## src/rtl/des_decrypt_iterative.sv

```systemverilog
// Iterative DES decryption core: one Feistel round per clock, subkeys applied
// K16 first down to K1, with valid/ready handshakes on input and output.
module des_decrypt_iterative (
  input  logic        clk,
  input  logic        rst_n,
  input  logic        in_valid,
  output logic        in_ready,
  input  logic [63:0] ciphertext,
  input  logic [47:0] K1,
  input  logic [47:0] K2,
  input  logic [47:0] K3,
  input  logic [47:0] K4,
  input  logic [47:0] K5,
  input  logic [47:0] K6,
  input  logic [47:0] K7,
  input  logic [47:0] K8,
  input  logic [47:0] K9,
  input  logic [47:0] K10,
  input  logic [47:0] K11,
  input  logic [47:0] K12,
  input  logic [47:0] K13,
  input  logic [47:0] K14,
  input  logic [47:0] K15,
  input  logic [47:0] K16,
  output logic        out_valid,
  input  logic        out_ready,
  output logic [63:0] plaintext,
  output logic        busy
);

  localparam int unsigned BLK_W  = 64;
  localparam int unsigned HALF_W = 32;
  localparam int unsigned KEY_W  = 48;
  localparam int unsigned CNT_W  = 4;
  localparam logic [CNT_W-1:0] LAST_ROUND = CNT_W'(15);

  // Permutation tables use DES numbering: bit 1 is the MSB.
  localparam int unsigned IP_TBL [64] = '{
    58, 50, 42, 34, 26, 18, 10, 2,
    60, 52, 44, 36, 28, 20, 12, 4,
    62, 54, 46, 38, 30, 22, 14, 6,
    64, 56, 48, 40, 32, 24, 16, 8,
    57, 49, 41, 33, 25, 17,  9, 1,
    59, 51, 43, 35, 27, 19, 11, 3,
    61, 53, 45, 37, 29, 21, 13, 5,
    63, 55, 47, 39, 31, 23, 15, 7
  };

  localparam int unsigned FP_TBL [64] = '{
    40, 8, 48, 16, 56, 24, 64, 32,
    39, 7, 47, 15, 55, 23, 63, 31,
    38, 6, 46, 14, 54, 22, 62, 30,
    37, 5, 45, 13, 53, 21, 61, 29,
    36, 4, 44, 12, 52, 20, 60, 28,
    35, 3, 43, 11, 51, 19, 59, 27,
    34, 2, 42, 10, 50, 18, 58, 26,
    33, 1, 41,  9, 49, 17, 57, 25
  };

  localparam int unsigned E_TBL [48] = '{
    32,  1,  2,  3,  4,  5,
     4,  5,  6,  7,  8,  9,
     8,  9, 10, 11, 12, 13,
    12, 13, 14, 15, 16, 17,
    16, 17, 18, 19, 20, 21,
    20, 21, 22, 23, 24, 25,
    24, 25, 26, 27, 28, 29,
    28, 29, 30, 31, 32,  1
  };

  localparam int unsigned P_TBL [32] = '{
    16,  7, 20, 21, 29, 12, 28, 17,
     1, 15, 23, 26,  5, 18, 31, 10,
     2,  8, 24, 14, 32, 27,  3,  9,
    19, 13, 30,  6, 22, 11,  4, 25
  };

  // Each S-box packed row-major (row 0 col 0 in the top nibble).
  localparam logic [255:0] SBOX [8] = '{
    256'hE4D12FB83A6C5907_0F74E2D1A6CB9538_41E8D62BFC973A50_FC8249175B3EA06D,
    256'hF18E6B34972DC05A_3D47F28EC01A69B5_0E7BA4D158C6932F_D8A13F42B67C05E9,
    256'hA09E63F51DC7B428_D709346A285ECBF1_D6498F30B12C5AE7_1AD069874FE3B52C,
    256'h7DE3069A1285BC4F_D8B56F03472C1AE9_A690CB7DF13E5284_3F06A1D8945BC72E,
    256'h2C417AB6853FD0E9_EB2C47D150FA3986_421BAD78F9C5630E_B8C71E2D6F09A453,
    256'hC1AF92680D34E75B_AF427C9561DE0B38_9EF528C3704A1DB6_432C95FABE17608D,
    256'h4B2EF08D3C975A61_D0B7491AE35C2F86_14BDC37EAF680592_6BD814A7950FE23C,
    256'hD2846FB1A93E50C7_1FD8A374C56B0E92_7B419CE206ADF358_21E74A8DFC90356B
  };

  typedef enum logic [1:0] {IDLE, ROUND, DONE} state_t;

  // Initial permutation.
  function automatic logic [BLK_W-1:0] des_ip(input logic [BLK_W-1:0] x);
    logic [BLK_W-1:0] y;
    y = '0;
    for (int i = 0; i < 64; i++) y[6'(63 - i)] = x[6'(64 - IP_TBL[i])];
    return y;
  endfunction

  // Final (inverse initial) permutation.
  function automatic logic [BLK_W-1:0] des_fp(input logic [BLK_W-1:0] x);
    logic [BLK_W-1:0] y;
    y = '0;
    for (int i = 0; i < 64; i++) y[6'(63 - i)] = x[6'(64 - FP_TBL[i])];
    return y;
  endfunction

  // Round function: expand, key-mix, S-box substitute, permute.
  function automatic logic [HALF_W-1:0] f_function(input logic [HALF_W-1:0] r,
                                                   input logic [KEY_W-1:0]  k);
    logic [KEY_W-1:0]  x;
    logic [HALF_W-1:0] s_out;
    logic [HALF_W-1:0] y;
    logic [5:0]        b;
    logic [5:0]        idx;
    x = '0;
    for (int i = 0; i < 48; i++) x[6'(47 - i)] = r[5'(32 - E_TBL[i])];
    x = x ^ k;
    s_out = '0;
    for (int s = 0; s < 8; s++) begin
      b   = x[6'(42 - 6 * s) +: 6];
      idx = {b[5], b[0], b[4:1]};
      s_out[5'(28 - 4 * s) +: 4] = SBOX[s][8'(252 - 4 * int'(idx)) +: 4];
    end
    y = '0;
    for (int i = 0; i < 32; i++) y[5'(31 - i)] = s_out[5'(32 - P_TBL[i])];
    return y;
  endfunction

  state_t             state_q, state_d;
  logic [HALF_W-1:0]  l_q, l_d;
  logic [HALF_W-1:0]  r_q, r_d;
  logic [CNT_W-1:0]   cnt_q, cnt_d;
  logic [KEY_W-1:0]   round_key;
  logic [HALF_W-1:0]  f_out;
  logic [BLK_W-1:0]   ct_ip;

  assign ct_ip     = des_ip(ciphertext);
  assign f_out     = f_function(r_q, round_key);
  assign plaintext = des_fp({r_q, l_q});

  // Reverse-order key select: round 0 uses K16, round 15 uses K1.
  always_comb begin
    round_key = K16;
    case (cnt_q)
      4'd0:  round_key = K16;
      4'd1:  round_key = K15;
      4'd2:  round_key = K14;
      4'd3:  round_key = K13;
      4'd4:  round_key = K12;
      4'd5:  round_key = K11;
      4'd6:  round_key = K10;
      4'd7:  round_key = K9;
      4'd8:  round_key = K8;
      4'd9:  round_key = K7;
      4'd10: round_key = K6;
      4'd11: round_key = K5;
      4'd12: round_key = K4;
      4'd13: round_key = K3;
      4'd14: round_key = K2;
      4'd15: round_key = K1;
    endcase
  end

  // State, half-block and round-counter registers.
  always_ff @(posedge clk or negedge rst_n) begin
    if (!rst_n) begin
      state_q <= IDLE;
      l_q     <= '0;
      r_q     <= '0;
      cnt_q   <= '0;
    end else begin
      state_q <= state_d;
      l_q     <= l_d;
      r_q     <= r_d;
      cnt_q   <= cnt_d;
    end
  end

  // Next-state, datapath update and handshake decode.
  always_comb begin
    state_d   = state_q;
    l_d       = l_q;
    r_d       = r_q;
    cnt_d     = cnt_q;
    in_ready  = 1'b0;
    out_valid = 1'b0;
    busy      = 1'b0;
    case (state_q)
      IDLE: begin
        in_ready = 1'b1;
        if (in_valid) begin
          l_d     = ct_ip[63:32];
          r_d     = ct_ip[31:0];
          cnt_d   = '0;
          state_d = ROUND;
        end
      end
      ROUND: begin
        busy  = 1'b1;
        l_d   = r_q;
        r_d   = l_q ^ f_out;
        cnt_d = cnt_q + CNT_W'(1);
        if (cnt_q == LAST_ROUND) state_d = DONE;
      end
      DONE: begin
        out_valid = 1'b1;
        if (out_ready) state_d = IDLE;
      end
      default: state_d = IDLE;
    endcase
  end

endmodule

```

## config.mk

```make
export PLATFORM = asap7
export DESIGN_NAME = des_decrypt_iterative
export DESIGN_NICKNAME = d
export VERILOG_FILES = /design/src/rtl/des_decrypt_iterative.sv
export SDC_FILE = /design/constraint.sdc
export NUM_CORES = 1
export LEC_CHECK = 0
export BUFFER_PORTS_ARGS = -buffer_cell BUFx4_ASAP7_75t_R
export CAP_MARGIN = 20
export CORE_AREA = 1 1 29.8 30
export CORNER = TC
export CTS_CLUSTER_SIZE = 30
export DETAILED_ROUTE_END_ITERATION = 10
export DIE_AREA = 0 0 30.8 31
export SLEW_MARGIN = 10
export SYNTH_ARGS = -nofsm -noshare
export SYNTH_HDL_FRONTEND = slang
export SYNTH_SLANG_ARGS = --single-unit
export TNS_END_PERCENT = 20
```

## constraint.sdc

```tcl
# times in ps, capacitances in fF
create_clock -name clk -period 510 [get_ports clk]
set_input_delay 51 -clock clk [delete_from_list [all_inputs] [get_ports clk]]
set_output_delay 51 -clock clk [all_outputs]
set_load 0.5 [all_outputs]
```

## asap7_excerpts/config.mk

```make
# Excerpt of asap7/config.mk
# A value set with ?= is a default, which the design's own settings replace.
export DONT_USE_CELLS          = *x1p*_ASAP7* *xp*_ASAP7*
export DONT_USE_CELLS          += SDF* ICG*
export PLACE_DENSITY ?= 0.60
export MIN_ROUTING_LAYER       ?= M2
export MIN_CLK_ROUTING_LAYER   ?= M4
export MAX_ROUTING_LAYER       ?= M7
```

## asap7_excerpts/tech.lef

```lef
# Excerpt of asap7/lef/asap7_tech_1x_201209.lef
LAYER M2
  TYPE ROUTING ;
  DIRECTION HORIZONTAL ;
  WIDTH 0.018 ;
  PITCH 0.045 0.036 ;
END M2
LAYER M3
  TYPE ROUTING ;
  DIRECTION VERTICAL ;
  PITCH 0.036 ;
  WIDTH 0.018 ;
END M3
LAYER M4
  TYPE ROUTING ;
  DIRECTION HORIZONTAL ;
  PITCH 0.048 ;
  WIDTH 0.024 ;
END M4
LAYER M5
  TYPE ROUTING ;
  DIRECTION VERTICAL ;
  PITCH 0.048 ;
  WIDTH 0.024 ;
END M5
LAYER M6
  TYPE ROUTING ;
  DIRECTION HORIZONTAL ;
  PITCH 0.064 ;
  WIDTH 0.032 ;
END M6
LAYER M7
  TYPE ROUTING ;
  DIRECTION VERTICAL ;
  PITCH 0.064 ;
  WIDTH 0.032 ;
  TYPE ROUTING ;
  DIRECTION VERTICAL ;
END M7
# Excerpt of asap7/lef/asap7sc7p5t_28_R_1x_220121a.lef
SITE asap7sc7p5t
  CLASS CORE ;
  SIZE 0.054 BY 0.270 ;
END asap7sc7p5t
```

## asap7_excerpts/setRC.tcl

```tcl
# Excerpt of asap7/setRC.tcl
# Resistance in kohm and capacitance in fF, per um of wire. Final timing uses extracted values instead.
set_layer_rc -layer M2 -resistance 4.62311E-02 -capacitance 1.84542E-01
set_layer_rc -layer M3 -resistance 3.63251E-02 -capacitance 1.53955E-01
set_layer_rc -layer M4 -resistance 2.03083E-02 -capacitance 1.89434E-01
set_layer_rc -layer M5 -resistance 1.93005E-02 -capacitance 1.71593E-01
set_layer_rc -layer M6 -resistance 1.18619E-02 -capacitance 1.76146E-01
set_layer_rc -layer M7 -resistance 1.25311E-02 -capacitance 1.47030E-01
set_wire_rc -signal -resistance 3.23151E-02 -capacitance 1.73323E-01
set_wire_rc -clock -resistance 5.13971E-02 -capacitance 1.44549E-01
```

## asap7_excerpts/cells.lib

```liberty
/* Excerpt of the cell library that the flow read, with its values unchanged. Cells: for some kinds
   of gate, the type with the most instances after synthesis of the first run. It also covers part
   of the worst setup path after synthesis of the first run. Delay tables are given for some arcs of
   that path, cut to the rows and columns near its slews and loads. Where several tables fit an
   arc's edges, the slowest sets its delay; tables that set no delay on this path are left out.
   Units and nominal conditions, the same in each file, are given once. Other cells, attributes and
   tables are omitted. */
/* asap7/lib/NLDM/asap7sc7p5t_AO_RVT_TT_nldm_211120.lib.gz */
library (asap7sc7p5t_AO_RVT_TT_nldm_211120) {
  delay_model : table_lookup;
  capacitive_load_unit (1,ff);
  leakage_power_unit : "1pW";
  time_unit : "1ps";
  voltage_unit : "1V";
  nom_temperature : 25;
  nom_voltage : 0.7;
  operating_conditions (PVT_0P7V_25C) {
    process : 1;
    temperature : 25;
    voltage : 0.7;
  }
  cell (AO32x1_ASAP7_75t_R) {
    area : 0.11664;
    leakage_power () {
      value : 118.948;
    }
    pin (Y) {
      direction : output;
      function : "(A1 * A2 * A3) + (B1 * B2)";
      max_capacitance : 46.08;
    }
    pin (A1) {
      direction : input;
      capacitance : 0.502399;
    }
    pin (A2) {
      direction : input;
      capacitance : 0.416872;
    }
    pin (A3) {
      direction : input;
      capacitance : 0.465327;
    }
    pin (B1) {
      direction : input;
      capacitance : 0.443051;
    }
    pin (B2) {
      direction : input;
      capacitance : 0.401133;
    }
  }
}
/* asap7/lib/NLDM/asap7sc7p5t_INVBUF_RVT_TT_nldm_220122.lib.gz */
library (asap7sc7p5t_INVBUF_RVT_TT_nldm_211120) {
  cell (BUFx2_ASAP7_75t_R) {
    area : 0.0729;
    leakage_power () {
      value : 136.426;
    }
    pin (Y) {
      direction : output;
      function : "A";
      max_capacitance : 92.16;
    }
    pin (A) {
      direction : input;
      capacitance : 0.534279;
    }
  }
  cell (INVx1_ASAP7_75t_R) {
    area : 0.04374;
    leakage_power () {
      value : 51.1588;
    }
    pin (Y) {
      direction : output;
      function : "!A";
      max_capacitance : 46.08;
    }
    pin (A) {
      direction : input;
      capacitance : 0.619928;
    }
  }
}
/* asap7/lib/NLDM/asap7sc7p5t_OA_RVT_TT_nldm_211120.lib.gz */
library (asap7sc7p5t_OA_RVT_TT_nldm_211120) {
  lu_table_template (delay_template_7x7_x1) {
    variable_1 : input_net_transition;
    variable_2 : total_output_net_capacitance;
  }
  cell (OA21x2_ASAP7_75t_R) {
    area : 0.10206;
    pin (Y) {
      direction : output;
      function : "(A1 * B) + (A2 * B)";
      max_capacitance : 92.16;
      timing () {
        related_pin : "A2";
        timing_sense : positive_unate;
        timing_type : combinational;
        cell_fall (delay_template_7x7_x1) {
          index_1 ("5, 10, 20");
          index_2 ("1.44, 2.88");
          values ( \
            "23.7496, 27.2029", \
            "25.1128, 28.5773", \
            "28.2634, 31.7266" \
          );
        }
      }
    }
    pin (A1) {
      direction : input;
      capacitance : 0.554684;
    }
    pin (A2) {
      direction : input;
      capacitance : 0.584891;
    }
    pin (B) {
      direction : input;
      capacitance : 0.572654;
    }
  }
}
/* asap7/lib/NLDM/asap7sc7p5t_SEQ_RVT_TT_nldm_220123.lib */
library (asap7sc7p5t_SEQ_RVT_TT_nldm_220123) {
  cell (DFFASRHQNx1_ASAP7_75t_R) {
    area : 0.37908;
    leakage_power () {
      value : 288.555;
    }
    pin (QN) {
      direction : output;
      function : "IQN";
      max_capacitance : 46.08;
    }
    pin (CLK) {
      direction : input;
      capacitance : 0.462899;
    }
    pin (D) {
      direction : input;
      capacitance : 0.561679;
    }
    pin (RESETN) {
      direction : input;
      capacitance : 0.73979;
    }
    pin (SETN) {
      direction : input;
      capacitance : 1.07945;
    }
    ff (IQN,IQNN) {
      clear : "!SETN";
      clocked_on : "CLK";
      next_state : "!D";
      preset : "!RESETN";
    }
  }
}
/* asap7/lib/NLDM/asap7sc7p5t_SIMPLE_RVT_TT_nldm_211120.lib.gz */
library (asap7sc7p5t_SIMPLE_RVT_TT_nldm_211120) {
  lu_table_template (delay_template_7x7_x1) {
    variable_1 : input_net_transition;
    variable_2 : total_output_net_capacitance;
  }
  cell (AND4x1_ASAP7_75t_R) {
    area : 0.10206;
    pin (Y) {
      direction : output;
      function : "(A * B * C * D)";
      max_capacitance : 46.08;
      timing () {
        related_pin : "D";
        timing_sense : positive_unate;
        timing_type : combinational;
        cell_fall (delay_template_7x7_x1) {
          index_1 ("10, 20, 40");
          index_2 ("1.44, 2.88");
          values ( \
            "20.509, 25.4792", \
            "24.1359, 29.1128", \
            "30.1761, 35.2053" \
          );
        }
      }
    }
    pin (A) {
      direction : input;
      capacitance : 0.59462;
    }
    pin (B) {
      direction : input;
      capacitance : 0.552521;
    }
    pin (C) {
      direction : input;
      capacitance : 0.549304;
    }
    pin (D) {
      direction : input;
      capacitance : 0.567779;
    }
  }
  cell (OR4x1_ASAP7_75t_R) {
    area : 0.10206;
    leakage_power () {
      value : 88.8269;
    }
    pin (Y) {
      direction : output;
      function : "(A) + (B) + (C) + (D)";
      max_capacitance : 46.08;
      timing () {
        related_pin : "D";
        timing_sense : positive_unate;
        timing_type : combinational;
        cell_fall (delay_template_7x7_x1) {
          index_1 ("10, 20");
          index_2 ("1.44, 2.88");
          values ( \
            "41.7428, 48.3407", \
            "43.6281, 50.2253" \
          );
        }
      }
    }
    pin (A) {
      direction : input;
      capacitance : 0.596175;
    }
    pin (B) {
      direction : input;
      capacitance : 0.551855;
    }
    pin (C) {
      direction : input;
      capacitance : 0.547777;
    }
    pin (D) {
      direction : input;
      capacitance : 0.567232;
    }
  }
  cell (XOR2x2_ASAP7_75t_R) {
    area : 0.16038;
    pin (Y) {
      direction : output;
      function : "(A * !B) + (!A * B)";
      max_capacitance : 92.16;
      timing () {
        related_pin : "B";
        timing_sense : negative_unate;
        timing_type : combinational;
        when : "A";
        cell_rise (delay_template_7x7_x1) {
          index_1 ("10, 20, 40");
          index_2 ("1.44, 2.88");
          values ( \
            "34.2749, 38.0655", \
            "37.7394, 41.5295", \
            "43.6157, 47.4716" \
          );
        }
      }
    }
    pin (A) {
      direction : input;
      capacitance : 0.920837;
    }
    pin (B) {
      direction : input;
      capacitance : 0.972031;
    }
  }
}
```

# Cells and area after synthesis of the first run, for the excerpt's cell types
# synth_cell_usage
cell_type	count	total_area_um2
BUFx2	125	9.112
AO32x1	123	14.347
DFFASRHQNx1	56	21.228
OR4x1	40	4.082
INVx1	40	1.750
OA21x2	21	2.143
AND4x1	20	2.041
XOR2x2	5	0.802
types not in the excerpt (37)	372	43.142
total	802	98.648

# Worst setup path after synthesis of the first run, arc by arc
# Ideal clock, no wire load.
# synth_launch
kind	register -> register
launch_clock_arrival_ps	0.0
# synth_arcs
cell_type	arc	edge_in_out	input_slew_ps	fanout	output_load_fF	cell_delay_ps
DFFASRHQNx1	CLK -> QN	rise -> fall	0.0	4	2.69	64.3
BUFx2	A -> Y	fall -> fall	36.8	10	5.30	36.8
AND4x1	D -> Y	fall -> fall	22.7	4	1.92	26.6
BUFx2	A -> Y	fall -> fall	16.4	10	4.34	28.2
AO22x1	A2 -> Y	fall -> fall	19.1	1	0.57	27.5
OR4x1	D -> Y	fall -> fall	10.3	2	1.51	42.1
OR3x1	C -> Y	fall -> fall	19.6	5	3.21	41.8
OA211x2	C -> Y	fall -> fall	28.9	1	0.58	43.1
OA21x2	A2 -> Y	fall -> fall	12.7	1	0.58	23.9
OA21x2	A2 -> Y	fall -> fall	8.5	1	0.51	22.5
OR5x1	E -> Y	fall -> fall	8.2	1	0.96	47.7
XOR2x2	B -> Y	fall -> rise	18.0	1	0.52	34.6
OA211x2	A2 -> Y	rise -> rise	9.0	1	0.56	24.2
# synth_capture
arrival_time_ps	463.2
required_time_ps	490.2
path_slack_ps	27.0

==> flow_metrics.env, run 1 <==
export IMPL_status="finished with violations"
export IMPL_violations="negative setup slack"
export IMPL_synth_area_sq_um=98.6
export IMPL_finalHoldViolCount=0
export IMPL_grt_usage_pct=7.49
export IMPL_reg2reg_depth=13
export IMPL_drc_errors=0
export IMPL_timing_critical_path_from="cnt_q[0]"
export IMPL_drt_wl_total_microns=6260
export IMPL_fp_dieW_microns=30.8
export IMPL_clock_sinks=56
export IMPL_io_buffer_count=447
export IMPL_cp_required_ps=543
export IMPL_syn_avg_cell_area_sq_um=0.123
export IMPL_synth_top_area_share_pct=21.5
export IMPL_area_growth_pct=63.6
export IMPL_hold_class="primary input to async pin"
export IMPL_cts_path_max_buffers=2
export IMPL_synth_yosys_seq_area_share_pct=21.5
export IMPL_setup_ws_ps=-2.14
export IMPL_wl_per_cell_microns=3.89
export IMPL_async_flop_share_pct=100
export IMPL_ant_nets=0
export IMPL_ys_ff_latch=56
export IMPL_cp_max_fo=7
export IMPL_antenna_cells=0
export IMPL_vias=12250
export IMPL_n_fill_cell=3423
export IMPL_slew_headroom_pct=50.7
export IMPL_dp_hpwl_microns=5360
export IMPL_start_kind="flop"
export IMPL_cts_htree_levels=2
export IMPL_slew_violations=0
export IMPL_synth_ff_type="DFFASRHQNx1"
export IMPL_clock_fmax_ghz=1.95
export IMPL_grt_max_degree=57
export IMPL_grt_pass1_wl_microns=8340
export IMPL_core_area_sq_um=830
export IMPL_r2r_start="cnt_q[0]"
export IMPL_rsz0062_at_grt="yes"
export IMPL_worstReg2RegEnd="r_q[0]"
export IMPL_r2r_slack_ps=-2
export IMPL_synth_most_common_cell="BUFx2"
export IMPL_syn_inst=802
export IMPL_clkTransAtPathRegs_ps=23
export IMPL_synth_warning_count=1
export IMPL_first_pass_iters=4
export IMPL_worst_pin_slew_ps=158
export IMPL_synth_top_cell_by_area="DFFASRHQNx1"
export IMPL_vias_per_cell=7.61
export IMPL_cts_root_buf="BUFx8"
export IMPL_skew_ps=3.85
export IMPL_ys_top_cells_by_area="DFFASRHQNx1, AO32x1, BUFx2, AO22x1, OR4x1"
export IMPL_final_nets=2177
export IMPL_drive_above_1_share_pct=53.9
export IMPL_die_h_microns=31
export IMPL_place_congestion=0.626
export IMPL_grt_overflow=0
export IMPL_first_global_vias=11231
export IMPL_critPathCaptureType="flop"
export IMPL_synth_distinct_cells=45
export IMPL_die_area_sq_um=955
export IMPL_critical_path_class="flop to flop"
export IMPL_placed_cell_area_sq_um=157
export IMPL_timing_final_crit_share_pct=100
export IMPL_hold_slack_ps=18.5
export IMPL_period_minus_slack_ps=512
export IMPL_dr_first_iter_drc_count=285
export IMPL_clock_latency_ps=51
export IMPL_initial_core_util_pct=11.9
export IMPL_cts_tree="done"
export IMPL_numCtsBuffers=5
export IMPL_stdcell_area_sq_um=161
export IMPL_worstPathArrival_ps=545
export IMPL_rows=107
export IMPL_setup_viol=5
export IMPL_ios=903
export IMPL_cap_violations=0
export IMPL_synth_commonest_cells="BUFx2, AO32x1, AO22x1"
==> cells in the final DEF (no fill, tap or decap), types with 3 or more instances in the layout <==
cell	count
BUFx4	447
AO32x1	123
BUFx3	106
AO22x1	66
DFFASRHQNx1	56
TIEHIx1	56
INVx1	38
NAND2x1	37
OR4x1	37
OR3x1	33
OA211x2	32
TIELOx1	32
BUFx6f	26
AOI21x1	24
OA21x2	21
AND4x1	21
AND2x2	16
OAI21x1	16
XNOR2x2	16
AND3x1	13
AO21x1	12
AO221x1	11
NOR2x1	10
OAI22x1	9
NOR3x1	7
OR2x2	6
AND3x4	5
XOR2x2	5
OR5x1	5
AOI211x1	5
BUFx8	5
AND2x4	4
AND3x2	4
INVx2	3
AND5x1	3
OR4x2	3
OA31x2	3
==> logic make-up after synthesis <==
kind of cell	share of synthesized area (%)
AND/OR/NAND/NOR	20.5
adder cells (fa/ha/maj)	0.133
XOR/XNOR	3.77
flip-flops	21.5
buffers and inverters	13.0
other	0.0887
AO/OA/AOI/OAI	41.0
==> critical path: stages, from the launching register on <==
cell and delay, ps:
DFFASRHQNx1 65, BUFx6f 28, BUFx6f 22, NOR3x2 19
BUFx6f 27, AO32x1 35, OR4x1 41, OR3x1 39
OA211x2 42, OA21x2 24, OA21x2 23, OR5x1 55
XOR2x2 38, OA211x2 25
==> flip-flops by register name (all words and copies together), names as in the netlist <==
register  flops
cnt_q         4
r_q          25
l_q          25
state_q       2
==> per-stage QoR <==
stage                     setup WS (ps)  cells  TNS, ps  utilization (%)
after global routing              -15.0   1610    -80.0             19.4
final                             -2.14   1610    -4.82             19.4
after global placement            -36.9   1583     -204             18.9
after floorplan                    27.0    888        0                -
after detailed placement          -37.1   1583     -205             18.9
after CTS                        -0.273   1607   -0.405             19.4
==> worst max path at each step <==
stage / end / slack (ps) / cells after the start
2_1_floorplan: r_q[0] / 27 / 12
3_3_place_gp: r_q[13] / -37 / 13
3_5_place_dp: r_q[0] / -37 / 12
4_1_cts: r_q[0] / -0.3 / 13
5_1_grt: r_q[0] / -15 / 12
6_report: r_q[0] / -2 / 13
==> area by class of cell <==
type | count | area [sq um] | share of cell area [%]
Clock inverter | 2 | 0.408 | 0.253
Multi-Input combinational cell | 565 | 65.8 | 40.8
Tap cell | 268 | 7.81 | 4.84
Sequential cell | 56 | 21.2 | 13.2
Timing Repair Buffer | 582 | 59.2 | 36.7
Clock buffer | 6 | 1.08 | 0.669
Inverter | 43 | 1.98 | 1.23
Tie cell | 88 | 3.85 | 2.39
==> timing repair <==
item / CTS / global route
pin swaps: 30 / 17
hold buffers: 0 / 0
gates cloned: 3 / 2
setup buffers: 13 / 1
setup endpoints to repair: 7 / 7
gates resized for setup: 24 / 5
==> layer usage <==
metal | vias to the layer above | routed length [microns] | global-route usage [%]
M1 | 4149 | - | -
M2 | 6567 | 2400 | 17.5
M3 | 1272 | 2460 | 12.6
M7 | - | 0 | 0
M6 | 0 | 0 | 0
M5 | 0 | 382 | 2.41
M4 | 262 | 1020 | 4.63
Power of run 1 is left out: the tool's default activity adds up to more than one toggle a clock period on the data nets, which glitch-free logic cannot reach.
==> inputs of run 2 (changes only) <==
Settings changed: SKIP_CTS_REPAIR_TIMING set to 1.
==> run 2 against run 1 <==
  * The run now ends clean
  * Count of clock-buffer cells in the layout did not move
  * Clock skew rose by 0.37 ps
  * Sequential share of layout area fell by 0.14 points
  * First-iteration DRC count fell by 4.2%
  * Final cell count rose by 0.31%
  * Register-to-register slack improved by 3 ps
  * Critical path depth did not move
  * Worst hold slack got worse by 0.23 ps
  * Non-clock buffer count rose by 4
  * Highest routed layer unchanged
  * Maximum frequency rose by 0.58%
  * Die area did not move
  * Setup slack improved by 2.9 ps
==> flow_metrics.env, run 2 (same netlist as run 1, synthesis figures left out) <==
export IMPL_dr_first_iter_drc_count=273
export IMPL_grt_max_degree=57
export IMPL_rsz0062_at_grt="yes"
export IMPL_drt_m2_wl_microns=2440
export IMPL_first_pass_iters=4
export IMPL_cts_tree="done"
export IMPL_slew_violations=0
export IMPL_die_area_sq_um=955
export IMPL_grt_usage_pct=7.41
export IMPL_cp_common_cell="OA21x2"
export IMPL_finalHoldViolCount=0
export IMPL_layout_common_cells="BUFx4, AO32x1, BUFx3"
export IMPL_clock_latency_ps=53
export IMPL_cts_root_buf="BUFx8"
export IMPL_vias_per_cell=7.64
export IMPL_drt_wl_total_microns=6310
export IMPL_slew_headroom_pct=50.2
export IMPL_drc_errors=0
export IMPL_r2r_slack_ps=0.8
export IMPL_first_global_vias=11133
export IMPL_worstReg2RegEnd="r_q[0]"
export IMPL_timing_final_crit_share_pct=99.8
export IMPL_numCtsBuffers=5
export IMPL_placed_cell_area_sq_um=157
export IMPL_wl_m4_microns=994
export IMPL_io_buffer_count=447
export IMPL_wl_per_cell_microns=3.90
export IMPL_post_route_util_pct=19.6
export IMPL_period_minus_slack_ps=509
export IMPL_multi_input_comb_area_sq_um=66.3
export IMPL_setup_viol=0
export IMPL_worst_pin_slew_ps=159
export IMPL_ant_nets=0
export IMPL_clock_sinks=56
export IMPL_grt_pass1_wl_microns=8250
export IMPL_path_cells="BUFx6f > BUFx6f > NOR3x2 > BUFx2 > AO32x1 > OR5x1 > OA21x2 > OA211x2 > OA21x2 > OA21x2 > OR5x1 > XOR2x2 > OA211x2"
export IMPL_dpl_worst_slack_ps=-37.1
export IMPL_place_congestion=0.626
export IMPL_start_kind="flop"
export IMPL_cts_path_max_buffers=2
export IMPL_cpPeakStageDelay_ps=65
export IMPL_skew_ps=4.22
export IMPL_die_h_microns=31
export IMPL_vias=12334
export IMPL_antenna_cells=0
export IMPL_r2r_start="cnt_q[0]"
export IMPL_worstPathArrival_ps=543
export IMPL_dp_hpwl_microns=5360
export IMPL_final_nets=2182
export IMPL_wl_m3_microns=2480
export IMPL_clock_fmax_ghz=1.96
export IMPL_fp_dieW_microns=30.8
export IMPL_initial_core_util_pct=11.9
export IMPL_hold_class="primary input to async pin"
export IMPL_area_growth_pct=65.3
export IMPL_core_area_sq_um=830
export IMPL_cp_required_ps=543
export IMPL_critPathCaptureType="flop"
export IMPL_reg2reg_depth=13
export IMPL_setup_ws_ps=0.807
export IMPL_critPathSlowestCell="DFFASRHQNx1"
export IMPL_cts_htree_levels=2
export IMPL_register_area_sq_um=21.2
export IMPL_grt_overflow=0
export IMPL_n_fill_cell=3420
export IMPL_ios=903
export IMPL_cap_violations=0
export IMPL_rows=107
export IMPL_status="complete, no violations"
export IMPL_largestRegisters="l_q (25), r_q (25), cnt_q (4)"
export IMPL_cp_max_fo=7
export IMPL_layout_commonest_cell="BUFx4"
export IMPL_drive_above_1_share_pct=54.4
export IMPL_clkTransAtPathRegs_ps=23
export IMPL_critical_path_class="flop to flop"
export IMPL_stdcell_area_sq_um=163
export IMPL_hold_slack_ps=18.3
run 2: worst max path at each step:
stage | start | end | slack, ps | cells after the start
CTS | cnt_q[1] | r_q[0] | -42 | 12
global placement | cnt_q[1] | r_q[13] | -37 | 13
detailed placement | cnt_q[1] | r_q[0] | -37 | 12
finish | cnt_q[0] | r_q[0] | 0.8 | 13
global route | cnt_q[3] | r_q[5] | -11 | 13
floorplan | cnt_q[3] | r_q[0] | 27 | 12
run 2: metal layers:
| layer | share of wire, % | track usage (%) | vias up |
|---|---|---|---|
| M1 | - | - | 4163 |
| M5 | 6.2 | 2.46 | 0 |
| M4 | 16 | 4.60 | 268 |
| M7 | 0 | 0 | - |
| M2 | 39 | 17.5 | 6590 |
| M3 | 39 | 12.2 | 1313 |
| M6 | 0 | 0 | 0 |
run 2: metrics by stage:
stage / instances / setup TNS (ps)
4_1_cts: 1591 / -228
2_1_floorplan: 888 / 0
3_3_place_gp: 1583 / -204
6_report: 1615 / 0
5_1_grt: 1615 / -43.6
3_5_place_dp: 1583 / -205
run 2: critical path: cells and delay by family (launching register included):
family                    cells  cell delay [ps]
AOI/OAI and AO/OA             6              173
xor gates and xnor gates      1               37
buffers and inverters         3               85
DFF                           1               65
and+or+nand+nor               3              122
run 2: area by class of cell:
| class | count | share of cell area (%) |
|---|---|---|
| clock buffers | 6 | 0.662 |
| clock inverters | 2 | 0.250 |
| inverters | 43 | 1.23 |
| multi-input cells | 566 | 40.7 |
| flip-flops and latches | 56 | 13.0 |
| well taps | 268 | 4.79 |
| tie cells | 88 | 2.36 |
| repair buffers | 586 | 37.0 |
Power of run 2 is left out for the same reason.
==> inputs of run 3 (changes only) <==
Settings changed: SETUP_SLACK_MARGIN set to 40.0.
==> run 3 against run 2 <==
  * The flow now finishes with violations (negative setup slack)
  * Critical path depth unchanged
  * Count of clock-buffer cells in the layout stayed put
  * Sequential cell count unchanged
  * Worst hold slack worse by 4.0 ps
==> flow_metrics.env, run 3 (same netlist as run 1, synthesis figures left out) <==
export IMPL_status="finished with violations"
export IMPL_violations="negative setup slack"
export IMPL_setup_ws_ps=-4.23
export IMPL_vias_per_cell=7.74
export IMPL_dp_hpwl_microns=5230
export IMPL_layout_common_cells="BUFx4, AO32x1, BUFx3"
export IMPL_dr_first_iter_drc_count=311
export IMPL_drc_errors=0
export IMPL_rows=107
export IMPL_hold_slack_ps=14.3
export IMPL_core_area_sq_um=830
export IMPL_grt_usage_pct=7.27
export IMPL_slew_violations=0
export IMPL_r2r_slack_ps=-4
export IMPL_placed_cell_area_sq_um=156
export IMPL_clock_fmax_ghz=1.94
export IMPL_wl_m3_microns=2340
export IMPL_cts_tree="done"
export IMPL_cts_path_max_buffers=2
export IMPL_timing_final_crit_share_pct=101
export IMPL_setup_viol=4
export IMPL_wl_per_cell_microns=3.80
export IMPL_area_growth_pct=63.1
export IMPL_cts_root_buf="BUFx8"
export IMPL_post_route_util_pct=19.4
export IMPL_antenna_cells=0
export IMPL_critPathSlowestCell="DFFASRHQNx1"
export IMPL_critPathCaptureType="flop"
export IMPL_slew_headroom_pct=41.3
export IMPL_die_h_microns=31
export IMPL_cpPeakStageDelay_ps=68
export IMPL_vias=12420
export IMPL_largestRegisters="l_q (25), r_q (25), cnt_q (4)"
export IMPL_multi_input_comb_area_sq_um=65.7
export IMPL_finalHoldViolCount=0
export IMPL_drt_m2_wl_microns=2320
export IMPL_drt_wl_total_microns=6100
export IMPL_skew_ps=4.62
export IMPL_critical_path_class="flop to flop"
export IMPL_layout_commonest_cell="BUFx4"
export IMPL_cpLargestDelayFamily="simple AND/OR/NAND/NOR gates"
export IMPL_clock_latency_ps=53
export IMPL_grt_max_degree=57
export IMPL_cts_htree_levels=2
export IMPL_crit_buf_inv=2
export IMPL_clkTransAtPathRegs_ps=23
export IMPL_first_pass_iters=4
export IMPL_cp_max_fo=8
export IMPL_hold_class="primary input to async pin"
export IMPL_cap_violations=0
export IMPL_io_buffer_count=447
export IMPL_grt_pass1_wl_microns=8090
export IMPL_path_cells="BUFx6f > AND2x4 > AND3x4 > BUFx6f > AO32x1 > OR4x1 > OR3x1 > OA211x2 > OA21x2 > OA21x2 > OR5x1 > XOR2x2 > OA211x2"
export IMPL_start_kind="flop"
export IMPL_final_nets=2172
export IMPL_worst_pin_slew_ps=188
export IMPL_ios=903
export IMPL_first_global_vias=11145
export IMPL_place_congestion=0.619
export IMPL_period_minus_slack_ps=514
export IMPL_ant_nets=0
export IMPL_rsz0062_at_grt="yes"
export IMPL_stdcell_area_sq_um=161
export IMPL_register_area_sq_um=21.2
export IMPL_fp_dieW_microns=30.8
export IMPL_die_area_sq_um=955
export IMPL_drive_above_1_share_pct=53.9
export IMPL_initial_core_util_pct=11.9
export IMPL_wl_m4_microns=1050
export IMPL_cp_required_ps=544
export IMPL_grt_overflow=0
export IMPL_worstPathArrival_ps=548
export IMPL_numCtsBuffers=5
export IMPL_n_fill_cell=3344
export IMPL_clock_sinks=56
run 3: cell count changes in the layout (fill, tap and decap cells not counted), sizes merged:
cell | previous run | this run
AND3 | 23 | 20
BUF | 592 | 585
CKINVDC | 1 | 0
INV | 44 | 45
run 3: layout make-up:
| cell class | count | area share (%) |
|---|---|---|
| tie | 88 | 2.39 |
| sequential | 56 | 13.2 |
| tap | 268 | 4.86 |
| timing repair buffer | 579 | 36.7 |
| clock buffer | 6 | 0.671 |
| clock inverter | 2 | 0.136 |
| multi-input combinational | 563 | 40.8 |
| inverter | 43 | 1.25 |
run 3: final timing paths:
path                            startpoint  cells after the start    endpoint
worst max register to register    cnt_q[0]                     13      r_q[0]
min in group clk                 out_ready                      3  state_q[1]
worst max-delay path              cnt_q[0]                     13      r_q[0]
worst min register to register      r_q[6]                      1      r_q[6]
max in group asynchronous            rst_n                      1     l_q[10]
worst min-delay path                 rst_n                      1     l_q[31]
run 3: routing by layer:
metal	track usage, %	up-vias	share of wire, %
M7	0	-	0
M6	0	0	0
M5	2.57	4	6.5
M4	5.01	297	17
M3	11.8	1412	38
M2	16.7	6571	38
M1	-	4136	-
run 3: per-stage QoR:
stage                     TNS, ps  instances  setup WS (ps)
final                       -6.11       1605          -4.23
after global placement      -98.8       1578          -19.9
after detailed placement     -134       1578          -23.7
after CTS                    -157       1586          -26.6
after floorplan                 0        888           38.8
after global routing        -66.9       1605          -14.6
Power of run 3 is left out for the same reason.
